### src/rtl/pipe_ctrl_pkg.sv
// Shared types and encodings for the pipeline sequencing controller.
// Latency: n/a (types, constants and a pure function only).
// Backpressure: n/a.
// Contents: memory wait FSM state enum, forwarding-select encodings,
// the load result-select code, and the per-operand forwarding function.
package pipe_ctrl_pkg;

  typedef enum logic [1:0] {
    IDLE = 2'd0,
    WAIT = 2'd1,
    ERR  = 2'd2
  } mem_state_e;

  localparam logic [1:0] FWD_RF      = 2'b00;
  localparam logic [1:0] FWD_WB      = 2'b01;
  localparam logic [1:0] FWD_MEM     = 2'b10;
  localparam logic [1:0] RESULT_LOAD = 2'b01;

  // Per-operand bypass select. MEM is checked first so the younger
  // producer wins when both later stages write the same register.
  function automatic logic [1:0] fwd_sel(
    input logic       we_m,
    input logic [4:0] rd_m,
    input logic       we_w,
    input logic [4:0] rd_w,
    input logic [4:0] rs
  );
    if (we_m && (rd_m != 5'd0) && (rd_m == rs)) return FWD_MEM;
    if (we_w && (rd_w != 5'd0) && (rd_w == rs)) return FWD_WB;
    return FWD_RF;
  endfunction

endpackage

### src/rtl/pipeline_hazard_ctrl_if.sv
// Bundle of hazard-unit inputs from the datapath and the stall/flush/forward
// controls returned to it. Latency: n/a. Backpressure: n/a.
// Modports: master = datapath side (drives register ids, write enables,
// memory handshake; receives controls), slave = hazard controller side.
interface pipeline_hazard_ctrl_if;
  logic [4:0]  Rs1D, Rs2D, Rs1E, Rs2E, RdE, RdM, RdW;
  logic [1:0]  ResultSrcE;
  logic        RegWriteM, RegWriteW, PCSrcE, MemReqM, MemReadyM;
  logic [1:0]  ForwardAE, ForwardBE;
  logic        StallF, StallD, StallE, StallM;
  logic        FlushD, FlushE, FlushW;
  logic        MemErr;
  logic [31:0] PerfStall, PerfFlush;

  modport master (
    output Rs1D, Rs2D, Rs1E, Rs2E, RdE, RdM, RdW, ResultSrcE,
           RegWriteM, RegWriteW, PCSrcE, MemReqM, MemReadyM,
    input  ForwardAE, ForwardBE, StallF, StallD, StallE, StallM,
           FlushD, FlushE, FlushW, MemErr, PerfStall, PerfFlush
  );

  modport slave (
    input  Rs1D, Rs2D, Rs1E, Rs2E, RdE, RdM, RdW, ResultSrcE,
           RegWriteM, RegWriteW, PCSrcE, MemReqM, MemReadyM,
    output ForwardAE, ForwardBE, StallF, StallD, StallE, StallM,
           FlushD, FlushE, FlushW, MemErr, PerfStall, PerfFlush
  );
endinterface

### src/rtl/mem_wait_fsm.sv
// Data-memory wait-state tracker with timeout trap.
// Latency: mem_stall is combinational (first not-ready cycle stalls); mem_err registered.
// Backpressure: mem_stall holds the pipeline while memory is not ready; ERR stalls forever.
// Ports: clk, reset (async active-high), mem_req, mem_ready -> mem_stall, mem_err.
module mem_wait_fsm
  import pipe_ctrl_pkg::*;
#(
  parameter int MEM_TIMEOUT = 16,
  parameter int CNT_W       = 8
) (
  input  logic clk,
  input  logic reset,
  input  logic mem_req,
  input  logic mem_ready,
  output logic mem_stall,
  output logic mem_err
);

  mem_state_e       state_q, state_d;
  logic [CNT_W-1:0] cnt_q, cnt_d;
  logic             mem_err_q, mem_err_d;

  always_ff @(posedge clk or posedge reset) begin
    if (reset) begin
      state_q   <= IDLE;
      cnt_q     <= '0;
      mem_err_q <= 1'b0;
    end else begin
      state_q   <= state_d;
      cnt_q     <= cnt_d;
      mem_err_q <= mem_err_d;
    end
  end

  always_comb begin
    state_d   = state_q;
    cnt_d     = cnt_q;
    mem_stall = 1'b0;
    case (state_q)
      IDLE: begin
        if (mem_req && !mem_ready) begin
          mem_stall = 1'b1;
          state_d   = WAIT;
          cnt_d     = CNT_W'(1);
        end
      end
      WAIT: begin
        // A request that vanishes mid-wait is treated as a completion so
        // the pipeline is never left frozen by a confused requester.
        if (mem_ready || !mem_req) begin
          state_d = IDLE;
          cnt_d   = '0;
        end else begin
          mem_stall = 1'b1;
          if (cnt_q == CNT_W'(MEM_TIMEOUT)) begin
            state_d = ERR;
          end else begin
            cnt_d = cnt_q + CNT_W'(1);
          end
        end
      end
      ERR: begin
        mem_stall = 1'b1;
      end
      default: begin
        state_d = IDLE;
        cnt_d   = '0;
      end
    endcase
    mem_err_d = (state_d == ERR);
  end

  assign mem_err = mem_err_q;

endmodule

### src/rtl/pipeline_hazard_ctrl.sv
// Stall/flush/forward sequencing for the 5-stage RV32I pipeline registers.
// Latency: all controls combinational off inputs and FSM state; MemErr registered.
// Backpressure: memory not-ready freezes F..M and bubbles MEM/WB; load-use holds F/D.
// Ports: clk, reset (async active-high), hz (slave modport: register ids, write
// enables, ResultSrcE, PCSrcE, MemReqM/MemReadyM in; Forward*, Stall*, Flush*,
// MemErr, PerfStall/PerfFlush out). Optional macro HAZARD_PERF_CNT_EN enables
// the 32-bit stall/flush event counters; otherwise they read 0.
module pipeline_hazard_ctrl
  import pipe_ctrl_pkg::*;
#(
  parameter int MEM_TIMEOUT = 16,
  parameter int CNT_W       = 8
) (
  input  logic                  clk,
  input  logic                  reset,
  pipeline_hazard_ctrl_if.slave hz
);

  logic lw_stall;
  logic mem_stall;
  logic stall_fd;
  logic flush_d;
  logic flush_e;

  mem_wait_fsm #(
    .MEM_TIMEOUT (MEM_TIMEOUT),
    .CNT_W       (CNT_W)
  ) u_mem_wait_fsm (
    .clk       (clk),
    .reset     (reset),
    .mem_req   (hz.MemReqM),
    .mem_ready (hz.MemReadyM),
    .mem_stall (mem_stall),
    .mem_err   (hz.MemErr)
  );

  always_comb begin
    lw_stall = (hz.ResultSrcE == RESULT_LOAD) && (hz.RdE != 5'd0) &&
               ((hz.RdE == hz.Rs1D) || (hz.RdE == hz.Rs2D));
  end

  assign hz.ForwardAE = fwd_sel(hz.RegWriteM, hz.RdM, hz.RegWriteW, hz.RdW, hz.Rs1E);
  assign hz.ForwardBE = fwd_sel(hz.RegWriteM, hz.RdM, hz.RegWriteW, hz.RdW, hz.Rs2E);

  // A memory stall masks flushes: E is frozen, so a taken branch stays
  // presented and is acted on in the first cycle after the stall clears.
  assign stall_fd  = lw_stall | mem_stall;
  assign flush_d   = hz.PCSrcE & ~mem_stall;
  assign flush_e   = (lw_stall | hz.PCSrcE) & ~mem_stall;

  assign hz.StallF = stall_fd;
  assign hz.StallD = stall_fd;
  assign hz.StallE = mem_stall;
  assign hz.StallM = mem_stall;
  assign hz.FlushW = mem_stall;
  assign hz.FlushD = flush_d;
  assign hz.FlushE = flush_e;

`ifdef HAZARD_PERF_CNT_EN
  logic [31:0] perf_stall_q, perf_stall_d;
  logic [31:0] perf_flush_q, perf_flush_d;

  always_comb begin
    perf_stall_d = perf_stall_q + {31'd0, stall_fd};
    perf_flush_d = perf_flush_q + {31'd0, (flush_d | flush_e)};
  end

  always_ff @(posedge clk or posedge reset) begin
    if (reset) begin
      perf_stall_q <= '0;
      perf_flush_q <= '0;
    end else begin
      perf_stall_q <= perf_stall_d;
      perf_flush_q <= perf_flush_d;
    end
  end

  assign hz.PerfStall = perf_stall_q;
  assign hz.PerfFlush = perf_flush_q;
`else
  assign hz.PerfStall = 32'd0;
  assign hz.PerfFlush = 32'd0;
`endif

endmodule

### src/flat_wrapper.sv
// flat-port wrapper written by rule: the top's interface ports become plain ports
module pipeline_hazard_ctrl_flat import pipe_ctrl_pkg::*;
#(
  parameter int MEM_TIMEOUT = 16,
  parameter int CNT_W       = 8
)
  (clk, reset, hz_Rs1D, hz_Rs2D, hz_Rs1E, hz_Rs2E, hz_RdE, hz_RdM, hz_RdW, hz_ResultSrcE, hz_RegWriteM, hz_RegWriteW, hz_PCSrcE, hz_MemReqM, hz_MemReadyM, hz_ForwardAE, hz_ForwardBE, hz_StallF, hz_StallD, hz_StallE, hz_StallM, hz_FlushD, hz_FlushE, hz_FlushW, hz_MemErr, hz_PerfStall, hz_PerfFlush);
  pipeline_hazard_ctrl_if hz_i ();
  input  logic clk;
  input  logic reset;
  input wire logic [$bits(hz_i.Rs1D)-1:0] hz_Rs1D;
  input wire logic [$bits(hz_i.Rs2D)-1:0] hz_Rs2D;
  input wire logic [$bits(hz_i.Rs1E)-1:0] hz_Rs1E;
  input wire logic [$bits(hz_i.Rs2E)-1:0] hz_Rs2E;
  input wire logic [$bits(hz_i.RdE)-1:0] hz_RdE;
  input wire logic [$bits(hz_i.RdM)-1:0] hz_RdM;
  input wire logic [$bits(hz_i.RdW)-1:0] hz_RdW;
  input wire logic [$bits(hz_i.ResultSrcE)-1:0] hz_ResultSrcE;
  input wire logic [$bits(hz_i.RegWriteM)-1:0] hz_RegWriteM;
  input wire logic [$bits(hz_i.RegWriteW)-1:0] hz_RegWriteW;
  input wire logic [$bits(hz_i.PCSrcE)-1:0] hz_PCSrcE;
  input wire logic [$bits(hz_i.MemReqM)-1:0] hz_MemReqM;
  input wire logic [$bits(hz_i.MemReadyM)-1:0] hz_MemReadyM;
  output wire logic [$bits(hz_i.ForwardAE)-1:0] hz_ForwardAE;
  output wire logic [$bits(hz_i.ForwardBE)-1:0] hz_ForwardBE;
  output wire logic [$bits(hz_i.StallF)-1:0] hz_StallF;
  output wire logic [$bits(hz_i.StallD)-1:0] hz_StallD;
  output wire logic [$bits(hz_i.StallE)-1:0] hz_StallE;
  output wire logic [$bits(hz_i.StallM)-1:0] hz_StallM;
  output wire logic [$bits(hz_i.FlushD)-1:0] hz_FlushD;
  output wire logic [$bits(hz_i.FlushE)-1:0] hz_FlushE;
  output wire logic [$bits(hz_i.FlushW)-1:0] hz_FlushW;
  output wire logic [$bits(hz_i.MemErr)-1:0] hz_MemErr;
  output wire logic [$bits(hz_i.PerfStall)-1:0] hz_PerfStall;
  output wire logic [$bits(hz_i.PerfFlush)-1:0] hz_PerfFlush;
  assign hz_i.Rs1D = hz_Rs1D;
  assign hz_i.Rs2D = hz_Rs2D;
  assign hz_i.Rs1E = hz_Rs1E;
  assign hz_i.Rs2E = hz_Rs2E;
  assign hz_i.RdE = hz_RdE;
  assign hz_i.RdM = hz_RdM;
  assign hz_i.RdW = hz_RdW;
  assign hz_i.ResultSrcE = hz_ResultSrcE;
  assign hz_i.RegWriteM = hz_RegWriteM;
  assign hz_i.RegWriteW = hz_RegWriteW;
  assign hz_i.PCSrcE = hz_PCSrcE;
  assign hz_i.MemReqM = hz_MemReqM;
  assign hz_i.MemReadyM = hz_MemReadyM;
  assign hz_ForwardAE = hz_i.ForwardAE;
  assign hz_ForwardBE = hz_i.ForwardBE;
  assign hz_StallF = hz_i.StallF;
  assign hz_StallD = hz_i.StallD;
  assign hz_StallE = hz_i.StallE;
  assign hz_StallM = hz_i.StallM;
  assign hz_FlushD = hz_i.FlushD;
  assign hz_FlushE = hz_i.FlushE;
  assign hz_FlushW = hz_i.FlushW;
  assign hz_MemErr = hz_i.MemErr;
  assign hz_PerfStall = hz_i.PerfStall;
  assign hz_PerfFlush = hz_i.PerfFlush;
  pipeline_hazard_ctrl #(.MEM_TIMEOUT(MEM_TIMEOUT), .CNT_W(CNT_W)) u_core (.clk(clk), .reset(reset), .hz(hz_i));
endmodule
### config.mk
export PLATFORM = asap7
export DESIGN_NAME = pipeline_hazard_ctrl_flat
export DESIGN_NICKNAME = d
export VERILOG_FILES = /design/src/rtl/pipe_ctrl_pkg.sv /design/src/rtl/pipeline_hazard_ctrl_if.sv /design/src/rtl/mem_wait_fsm.sv /design/src/rtl/pipeline_hazard_ctrl.sv /design/src/flat_wrapper.sv
export SDC_FILE = /design/constraint.sdc
export NUM_CORES = 1
export LEC_CHECK = 0
export ABC_AREA = 1
export BUFFER_PORTS_ARGS = -buffer_cell BUFx2_ASAP7_75t_R
export CORE_MARGIN = 0.75
export CORE_UTILIZATION = 45
export CORNER = TC
export CTS_CLUSTER_SIZE = 28
export DETAILED_ROUTE_END_ITERATION = 7
export MAX_ROUTING_LAYER = M5
export PLACE_DENSITY = 0.82
export SYNTH_ARGS = -nofsm -noshare
export SYNTH_HDL_FRONTEND = slang
export SYNTH_SLANG_ARGS = --single-unit
### constraint.sdc
# times in ps, capacitances in fF
create_clock -name clk -period 541 [get_ports clk]
set_input_delay 162.3 -clock clk [delete_from_list [all_inputs] [get_ports clk]]
set_output_delay 162.3 -clock clk [all_outputs]
set_load 0.5 [all_outputs]
==> results of run 1 <==
## metal layers
layer,routed length [um],up-vias
M1,-,633
M2,123,731
M3,166,136
M4,28,87
M5,60,0
M6,0,0
M7,0,-
## through the flow
stage,util (%),hold slack [ps],cell area (um2),power (mW)
6_report,54.40,61.17,27.43,0.08427
5_1_grt,54.40,63.67,27.43,0.08829
4_1_cts,54.40,61.59,27.43,0.08463
3_5_place_dp,53.61,61.83,27.03,0.06509
3_3_place_gp,53.61,61.84,27.03,0.06476
2_1_floorplan,-,59.44,26.45,0.05984
## synthesized netlist by cell type (3+ instances only)
library cell | n | area [um2]
AND3x1 | 4 | 0.3499
AO21x1 | 3 | 0.2624
BUFx2 | 67 | 4.884
DFFASRHQNx1 | 10 | 3.791
INVx1 | 18 | 0.7873
NAND2x1 | 15 | 1.312
NAND3x1 | 8 | 1.283
NOR2x1 | 12 | 1.050
NOR3x1 | 4 | 0.6415
OAI21x1 | 9 | 1.050
OR3x1 | 7 | 0.6124
XNOR2x2 | 21 | 3.368
XOR2x2 | 13 | 2.085
## worst max-delay path by stage
stage,start,to,slack (ps),cells past startpoint
after floorplan,hz_MemReadyM,hz_StallF,51,8
after global placement,hz_MemReadyM,hz_StallD,50,9
after detailed placement,hz_MemReadyM,hz_StallD,46,9
after CTS,hz_MemReadyM,hz_StallD,45,9
after global routing,hz_MemReadyM,hz_StallD,34,9
final,hz_MemReadyM,hz_StallD,45,9
## worst register-to-register path: stages (launching register included)
cell	delay (ps)
DFFASRHQNx1	87
INVx3	11
OR3x1	31
OAI21x1	52
NAND2x2	34
NAND2x1	24
NAND2x1	11
## registers in the layout, indices dropped and copies added (netlist names)
register	cells
u_core.u_mem_wait_fsm.mem_err	1
u_core.u_mem_wait_fsm.cnt_q	8
u_core.u_mem_wait_fsm.state_q	1
## power by group
group	internal (mW)	total (mW)	leakage, nW	switching (mW)
sequential	0.0171	0.0196	1.50	0.00245
clock	0.0118	0.0195	0.443	0.00772
combinational	0.0235	0.0452	16.1	0.0216
total	0.0524	0.0843	18.0	0.0318
## cells by family (layout without fill, tap and decap cells)
group,Yosys count,count (layout)
buffers and inverters,88,80
and+or+nand+nor,58,58
xor gates and xnor gates,34,34
AOI/OAI and AO/OA,17,17
DFF,10,10
other,2,74
## cell type report
type | count | area share [%]
Clock buffer | 4 | 1.435
Timing Repair Buffer | 56 | 14.94
Tie cell | 74 | 11.80
Sequential cell | 10 | 13.82
Multi-Input combinational cell | 109 | 49.12
Tap cell | 52 | 5.529
Inverter | 20 | 3.349
==> impl_results.md, run 1 <==
* Status: finished clean
* CTS H-tree depth at 1
* Classification of the worst-slack hold path: reg -> reg
* Highest Clock Rate at 2018 MHz
* Antenna fix cells at 0
* Peak fanout along the critical path at 7
* Global routing's busiest layer: M3
* Final number of setup-violating endpoints at 0
* Cells after synthesis at 209
* Slack of the worst reg-to-reg path at about 290 ps
* Worst skew pair latency at 39 ps
* Element type at the critical path end: output port
* Yosys warnings at 1
* Avg Synthesized Cell Area at 0.1115 um2
* Critical path class: in -> out
* Xor-xnor portion of the synthesized cell area at between 20% and 30%
* Worst ir drop on vdd at 0.0006377 V
* Number of global-route vias before repair at 1725
* Area added between synthesis and finish at 17.71%
* Final Slew Violations at 0
* Setup Buffers After CTS at 0
* Total Routing Usage GR at 8.254%
* Worst Hold Endpoint: u_core.u_mem_wait_fsm.cnt_q[1]
* Leakage power at 18.01 nW
* Worst Skew at 2.178 ps
* Depth of the worst register-to-register path at 6
* Place WS at 46.05 ps
* Combinational family with the most area after synthesis: simple AND/OR/NAND/NOR gates
* CTS Hold Buffers Added at 0
* Count of cell types in the netlist at 26
* CTS tree: done
* Signal arrival time at the worst endpoint at 333 ps
* CTS Buf Count at 3
* Critical path startpoint category: primary input
* Sequence of cells on the critical path: BUFx2 > INVx1 > AND3x1 > INVx1 > NAND2x2 > AND2x4 > INVx1 > NAND2x1 > BUFx2
* Number of optimization iterations in the first detailed-route pass at 3
* Aggregate global routing overflow at 0
* Horizontal die dimension at slightly below 9 um
* Hold Vio Cnt, Final at 0
* DPL Wire Length at 356 um
* Root buf cell: BUFx2
* Sum of buffers and inverters on the critical path at 5
* Leading cell type in the layout, fill and taps excluded: TIELOx1
* Initial DRC Count at 7
* Residual DRC at 0
* Global-route wire length before repair at between 600 and 700 um
* Share of synthesized cell area in and, or, nand and nor gates at 26.35%
* Antenna Violating Nets Remaining at 0
* Final weighted congestion in routability-driven placement at 0.5985
* Start point of the worst min-delay path: u_core.u_mem_wait_fsm.cnt_q[1]
* Seq cells post-synth at 10
* Compound-Gate Fraction of Synth Area at 8.073%
* Adder-cell share of the synthesized area at 0%
* Global routing usage on M2 at ~11%
* Number of inserted filler cells in the final layout at between 200 and 300
* Setup repair after global routing missed its margin: false
* Initial core utilization at 46.21%
* Final min period at 495.6 ps
* Final sum of negative setup slack at 0 ps
* Post-detailed-routing wire length at 378 um
* Number of buffers inserted by port buffering at 55
* Capture point of the worst reg-to-reg path: u_core.u_mem_wait_fsm.cnt_q[4]
* Number of max-cap violations at 0
* Placed cells at 321
* Area of combinational cells with multiple inputs at around 13 um2
* Pwr dens at 3073 mW/mm2
* Clock buffer depth at 2
* Vias per cell at slightly below 5
* Final Net Count at around 320
* Min-Delay Path Depth at 1
* Startpoint of the lowest-slack register-to-register path: u_core.u_mem_wait_fsm.cnt_q[5]
* Share of post-route cells with drive strength above 1 at 38.46%
* Slowest cell on the critical path: AND3x1
* Crit-path max cell delay at around 37 ps
* Mapped cell area at 23.30 um2
* Final cycle utilization of the critical path at between 90% and 100%
* Pin count of the biggest net entering global routing at 11
* Final cell count without fillers at 325
* Tightest Pin Transition at 101.8 ps
* M3 track demand over resource in global routing at about an eighth
* Routed length per placed instance at 1.163 um
* Crit path max-delay family: simple AND/OR/NAND/NOR gates
* Clock slew at reported path FFs at 20 ps
* GRT M4 Usage at 2.217%
* Fin worst setup slack at 45.38 ps
* Commonest non-fill, non-tap cells in the layout: 64 x TIELOx1, 58 x BUFx2, 21 x XNOR2x2, 18 x INVx1, 15 x NAND2x1
* Die area at 75.60 um2
* Critical Path RT at 379 ps
* Row count at 26
* Share of the yosys chip area belonging to registers at between 15 and 20%
* Resized cells post-CTS at 0
* Number of sinks driven by the clock tree at 10
* Fraction of registers with async set/reset at 100.0%
* Core region area at approximately 50 um2
* Vias at 1587
* Most used cell along the critical path: INVx1
* Number of top-level design ports at 120
* Primary flip-flop cell chosen by synthesis mapping: DFFASRHQNx1
* Worst rel slew slack at a little under 70%
* Vertical die dimension at slightly below 9 um
* Sequential cell area at 3.791 um2
Power figures use the tool's default switching activity.
==> inputs of run 2 (changes only) <==
Settings changed: ABC_AREA 1 to default, CORE_UTILIZATION 45 to 43.
==> impl_results.md, run 2 <==
* Leakage power at 18.14 nW
* Number of global-route vias before repair at 1604
* Global-route wire length before repair at approximately 640 um
* Worst Skew at a little under 3 ps
* Vias per cell at 5.345
* Setup repair after global routing missed its margin: false
* Top post-synthesis cells by count: 67 x BUFx2, 31 x XNOR2x2, 10 x DFFASRHQNx1, 10 x INVx1, 6 x OA21x2
* Antenna Violating Nets Remaining at 0
* Aggregate global routing overflow at 0
* Pwr dens at 2213 mW/mm2
* Resized cells post-CTS at 0
* Worst rel slew slack at 74.00%
* WL M2 at approximately 130 um
* Hold Vio Cnt, Final at 0
* Leading cell type in the layout, fill and taps excluded: TIELOx1
* Root buf cell: BUFx2
* Capture point of the worst reg-to-reg path: u_core.u_mem_wait_fsm.cnt_q[6]
* Mapped cell area at 20.86 um2
* Post-synth top area share at a little under a quarter
* Final cycle utilization of the critical path at between 80 and 90%
* DPL Wire Length at 382 um
* Worst ir drop on vdd at 0.0006055 V
* Fraction of registers with async set/reset at 100.0%
* Final Slew Violations at 0
* Post-detailed-routing wire length at 414 um
* Clock slew at reported path FFs at 20 ps
* Number of sinks driven by the clock tree at 10
* Placed cells at a little under 300
* Worst Hold Endpoint: u_core.u_mem_wait_fsm.cnt_q[7]
* Critical path startpoint category: primary input
* Highest Clock Rate at 2067 MHz
* Clock buffer depth at 2
* Power after layout at 55.11 uW
* Number of flip-flops in the largest register at 8
* Setup Buffers After CTS at 0
* Yosys warnings at 1
* Avg Synthesized Cell Area at around 0.11 um2
* Top area cells in the synthesized netlist: XNOR2x2 24%, BUFx2 23%, DFFASRHQNx1 18%, OA21x2 2.9%, AND5x1 2.8%
* Cell with the most instances after synthesis: BUFx2
* Biggest register: u_core.u_mem_wait_fsm.cnt_q
* CTS tree: done
* Final number of setup-violating endpoints at 0
* Horizontal die dimension at approximately 8.5 um
* Routed length per placed instance at 1.399 um
* Critical Path RT at around 380 ps
* Core region area at between 40 and 50 um2
* Number of optimization iterations in the first detailed-route pass at 3
* Slack of the worst reg-to-reg path at 302 ps
* Seq cells post-synth at 10
* Initial core utilization at 44.72%
* Worst skew pair latency at 39 ps
* Signal arrival time at the worst endpoint at around 320 ps
* Primary flip-flop cell chosen by synthesis mapping: DFFASRHQNx1
* Residual DRC at 0
* Share of post-route cells with drive strength above 1 at 45.12%
* Element type at the critical path end: output port
* Status: finished clean
* Final weighted congestion in routability-driven placement at between 0.6 and 0.7
* Row count at 25
* Share of the yosys chip area belonging to registers at around 18%
* CTS H-tree depth at 1
* Area added between synthesis and finish at 19.36%
* Peak fanout along the critical path at 4
* Final sum of negative setup slack at 0 ps
* Number of inserted filler cells in the final layout at 269
* Startpoint of the lowest-slack register-to-register path: u_core.u_mem_wait_fsm.cnt_q[1]
* Depth of the worst register-to-register path at 4
* Final min period at between 400 and 500 ps
* M4 WL at 58 um
* Die area at slightly above 70 um2
* Commonest non-fill, non-tap cells in the layout: 64 x TIELOx1, 58 x BUFx2, 31 x XNOR2x2
* CTS Buf Count at 3
* Cell type contributing the most total cell area after synthesis: XNOR2x2
* Total Routing Usage GR at 9.184%
* Number of max-cap violations at 0
* Vertical die dimension at 8.465 um
* Cells after synthesis at 183
* Tightest Pin Transition at ~83 ps
* Classification of the worst-slack hold path: reg -> reg
* Antenna fix cells at 0
* Initial DRC Count at 7
* Start point of the worst min-delay path: u_core.u_mem_wait_fsm.cnt_q[7]
* CTS Hold Buffers Added at 0
* Vias at 1582
* Min-Delay Path Depth at 2
* Final Net Count at 291
* Number of buffers inserted by port buffering at 55
* Count of cell types in the netlist at 29
* Critical path class: in -> out
* M3 routed wirelength at 168 um
* Final cell count without fillers at 296
* Number of top-level design ports at 120
* Pin count of the biggest net entering global routing at 11
run 2: area by class of cell:
class | count | area (um2) | area share, %
sequential | 10 | 3.791 | 15.22
multi-input combinational | 92 | 11.52 | 46.25
tap | 50 | 1.458 | 5.855
inverter | 11 | 0.4957 | 1.991
timing repair buffer | 55 | 4.010 | 16.10
clock buffer | 4 | 0.3937 | 1.581
tie | 74 | 3.237 | 13.00
run 2: through the flow:
step	hold WS [ps]	cell area [um2]	util (%)	setup WS, ps
after detailed placement	80.21	24.51	52.53	57.73
after global placement	79.47	24.51	52.53	59.00
final	80.21	24.90	53.37	57.15
after global routing	82.02	24.90	53.37	49.94
after floorplan	75.35	24.01	-	81.99
after CTS	79.57	24.90	53.37	57.18
run 2: critical path: stages:
cell and delay (ps):
BUFx2 16, NAND2x1 20, OR2x2 35, OA21x2 31
INVx2 12, OR2x2 25, BUFx2 18
run 2: cells by family (layout without fill, tap and decap cells):
| kind of cell | Yosys count | count (layout) | share of synthesized area [%] |
|---|---|---|---|
| AOI/OAI and AO/OA | 20 | 20 | 10.90 |
| xor gates and xnor gates | 31 | 31 | 23.83 |
| buffers and inverters | 79 | 70 | 26.21 |
| DFF | 10 | 10 | 18.17 |
| other | 2 | 74 | 0.4193 |
| and+or+nand+nor | 41 | 41 | 20.48 |
run 2: how the worst max path moves through the flow:
stage	from	slack (ps)	to
after global routing	hz_MemReqM	50	hz_StallF
after detailed placement	hz_MemReqM	58	hz_StallF
final	hz_MemReqM	57	hz_StallF
after global placement	hz_MemReqM	59	hz_StallD
after floorplan	hz_MemReqM	82	hz_StallF
after CTS	hz_MemReqM	57	hz_StallF
run 2: where the power goes:
| part | internal, mW | switching, mW | leakage, nW |
|---|---|---|---|
| Combinational | 0.0132 | 0.00897 | 16.1 |
| Sequential | 0.0138 | 0 | 1.60 |
| Clock | 0.0118 | 0.00730 | 0.443 |
run 2: routing by layer:
layer | track usage (%) | part of all wire, %
M3 | 13.50 | 41
M4 | 4.324 | 14
M7 | - | 0
M5 | 4.359 | 14
M6 | - | 0
M2 | 12.66 | 31
==> inputs of run 3 (changes only) <==
Settings changed: ABC_AREA from default to 1, CORE_UTILIZATION 43 to 46, SYNTH_HIERARCHICAL from default to 1, SYNTH_MINIMUM_KEEP_SIZE from default to 0.
==> impl_results.md, run 3 <==
* Cell with the most instances after synthesis: BUFx2
* Post-synth top area share at about a fifth
* Pin count of the biggest net entering global routing at 11
* Mapped cell area at 25.40 um2
* Post-detailed-routing wire length at roughly 450 um
* Setup repair after global routing missed its margin: false
* M3 track demand over resource in global routing at approximately 14%
* Number of global-route vias before repair at roughly 1.8k
* Number of max-cap violations at 0
* Final cell count without fillers at approximately 340
* Pwr dens at 2372 mW/mm2
* Final cycle utilization of the critical path at 87.28%
* Worst ir drop on vdd at 0.0004928 V
* Crit-path max cell delay at 35 ps
* Routed length per placed instance at 1.312 um
* Core region area at roughly 54 um2
* Critical path class: in -> out
* Share of synthesized cell area in and, or, nand and nor gates at 31.00%
* Leading cell type in the layout, fill and taps excluded: TIELOx1
* DPL Wire Length at around 400 um
* Residual DRC at 0
* Final Slew Violations at 0
* Horizontal die dimension at between 8 and 9 um
* Count of cell types in the netlist at 29
* Sum of buffers and inverters on the critical path at 4
* Number of sinks driven by the clock tree at 10
* Antenna fix cells at 0
* Seq cells post-synth at 10
* Row count at 27
* Sequential cell area at 3.791 um2
* Vias per cell at 5.029
* Top area cells in the synthesized netlist: BUFx2 19%, DFFASRHQNx1 15%, XNOR2x2 13%, NAND2x1 7.6%, XOR2x2 7.6%
* Final sum of negative setup slack at 0 ps
* CTS tree: done
* Share of post-route cells with drive strength above 1 at 40.83%
* Status: finished clean
* Initial DRC Count at 42
* Cells after synthesis at 226
* Die area at 79.74 um2
* Fraction of registers with async set/reset at between 90% and 100%
* Final Net Count at between 300 and 400
* Peak fanout along the critical path at 6
* CTS Buf Count at 3
* Antenna Violating Nets Remaining at 0
* Most used cell along the critical path: BUFx2
* Highest Clock Rate at 2118 MHz
* Leakage power at 19.59 nW
* Global routing usage on M2 at 12.27%
* Signal arrival time at the worst endpoint at 310 ps
* Crit path max-delay family: buffers and inverters
* Resized cells post-CTS at 0
* Cell type contributing the most total cell area after synthesis: BUFx2
* Number of optimization iterations in the first detailed-route pass at 3
* Number of buffers inserted by port buffering at 55
* Compound-Gate Fraction of Synth Area at under 10%
* Xor-xnor portion of the synthesized cell area at 20.21%
* Number of inserted filler cells in the final layout at 308
* Adder-cell share of the synthesized area at 0%
* Top post-synthesis cells by count: 67 x BUFx2, 22 x NAND2x1, 20 x XNOR2x2
* CTS H-tree depth at 1
* Avg Synthesized Cell Area at 0.1124 um2
* Placed cells at 339
* Vertical die dimension at 8.930 um
* Final weighted congestion in routability-driven placement at 0.5934
* Vias at 1725
* WHS at 64.48 ps
* Clock buffer depth at 2
* Global-route wire length before repair at 716 um
* Global routing's busiest layer: M3
* Critical Path RT at 379 ps
* Slowest cell on the critical path: AO21x1
* Biggest register: u_core/u_mem_wait_fsm/cnt_q
* Final number of setup-violating endpoints at 0
* Clock slew at reported path FFs at approximately 21 ps
* CTS Hold Buffers Added at 0
* Power after layout at 69.95 uW
* Share of the yosys chip area belonging to registers at 14.93%
* Root buf cell: BUFx2
* Initial core utilization at 47.09%
* Critical path startpoint category: primary input
* Area of combinational cells with multiple inputs at around 15 um2
* Tightest Pin Transition at 88.23 ps
* Core occupancy in the finished layout at 54.69%
* Worst Skew at 2.228 ps
* Number of flip-flops in the largest register at 8
* Primary flip-flop cell chosen by synthesis mapping: DFFASRHQNx1
* Worst skew pair latency at 40 ps
* Worst rel slew slack at 72.43%
* Classification of the worst-slack hold path: reg -> reg
* Setup Buffers After CTS at 0
* GRT M4 Usage at 2.470%
* Area added between synthesis and finish at 16.13%
* Commonest non-fill, non-tap cells in the layout: 64 x TIELOx1, 58 x BUFx2, 22 x NAND2x1, 20 x XNOR2x2
* Hold Vio Cnt, Final at 0
* Number of top-level design ports at 120
* Final min period at 472.2 ps
* Element type at the critical path end: output port
* Aggregate global routing overflow at 0
* Sequence of cells on the critical path: BUFx2 > INVx2 > AND3x4 > AO21x1 > INVx1 > NAND2x1 > BUFx2
* Total Routing Usage GR at a little under a tenth
* Yosys warnings at 34
* Combinational family with the most area after synthesis: simple AND/OR/NAND/NOR gates
## run 3: final timing paths
kind                                             endpoint                      startpoint  cells after the start  slack (ps)
setup / recovery                                hz_StallF                    hz_MemReadyM                      7          69
hold / removal             u_core/u_mem_wait_fsm/cnt_q[3]  u_core/u_mem_wait_fsm/cnt_q[3]                      1          64
setup reg to reg           u_core/u_mem_wait_fsm/cnt_q[7]  u_core/u_mem_wait_fsm/cnt_q[0]                      6         300
hold reg to reg            u_core/u_mem_wait_fsm/cnt_q[3]  u_core/u_mem_wait_fsm/cnt_q[3]                      1          64
max in group asynchronous  u_core/u_mem_wait_fsm/cnt_q[7]                           reset                      2         382
min in group asynchronous  u_core/u_mem_wait_fsm/cnt_q[2]                           reset                      2         137
## run 3: cell families (layout without fill, tap and decap cells)
logic type / after synthesis / count (layout)
xor+xnor: 32 / 32
flops: 10 / 10
compound gates: 23 / 23
buf+inv: 88 / 79
other cells: 2 / 74
simple gates: 71 / 71
## run 3: power breakdown
group | internal (mW) | leakage (nW) | switching, mW | total, mW
clock | 0.0118 | 0.443 | 0.00819 | 0.0200
combinational | 0.0184 | 17.7 | 0.0164 | 0.0349
sequential | 0.0137 | 1.47 | 0.00143 | 0.0151
## run 3: worst register-to-register path, stage delays in order (launching register included)
cell	delay, ps
DFFASRHQNx1	87
NOR2x2	36
NAND2x2	26
NOR2x1	24
AOI21x1	21
OAI21x1	16
NAND2x2	14
## run 3: layout make-up
cell class / count / area share, %
clock buffer: 4 / 1.335
inverter: 20 / 3.361
multi-input combinational: 126 / 52.55
sequential: 10 / 12.85
tap: 54 / 5.339
tie: 74 / 10.97
timing repair buffer: 55 / 13.59
## run 3: stage by stage
step	setup WS, ps	cell area (um2)
after floorplan	98.26	28.55
after global placement	70.72	29.10
after detailed placement	67.20	29.10
after CTS	67.03	29.50
after global routing	60.77	29.50
final	68.80	29.50
## run 3: metal layers
| layer | part of all wire [%] | wire, um |
|---|---|---|
| M2 | 30 | 136 |
| M3 | 44 | 199 |
| M4 | 11 | 50 |
| M5 | 14 | 63 |
| M6 | 0 | 0 |
| M7 | 0 | 0 |
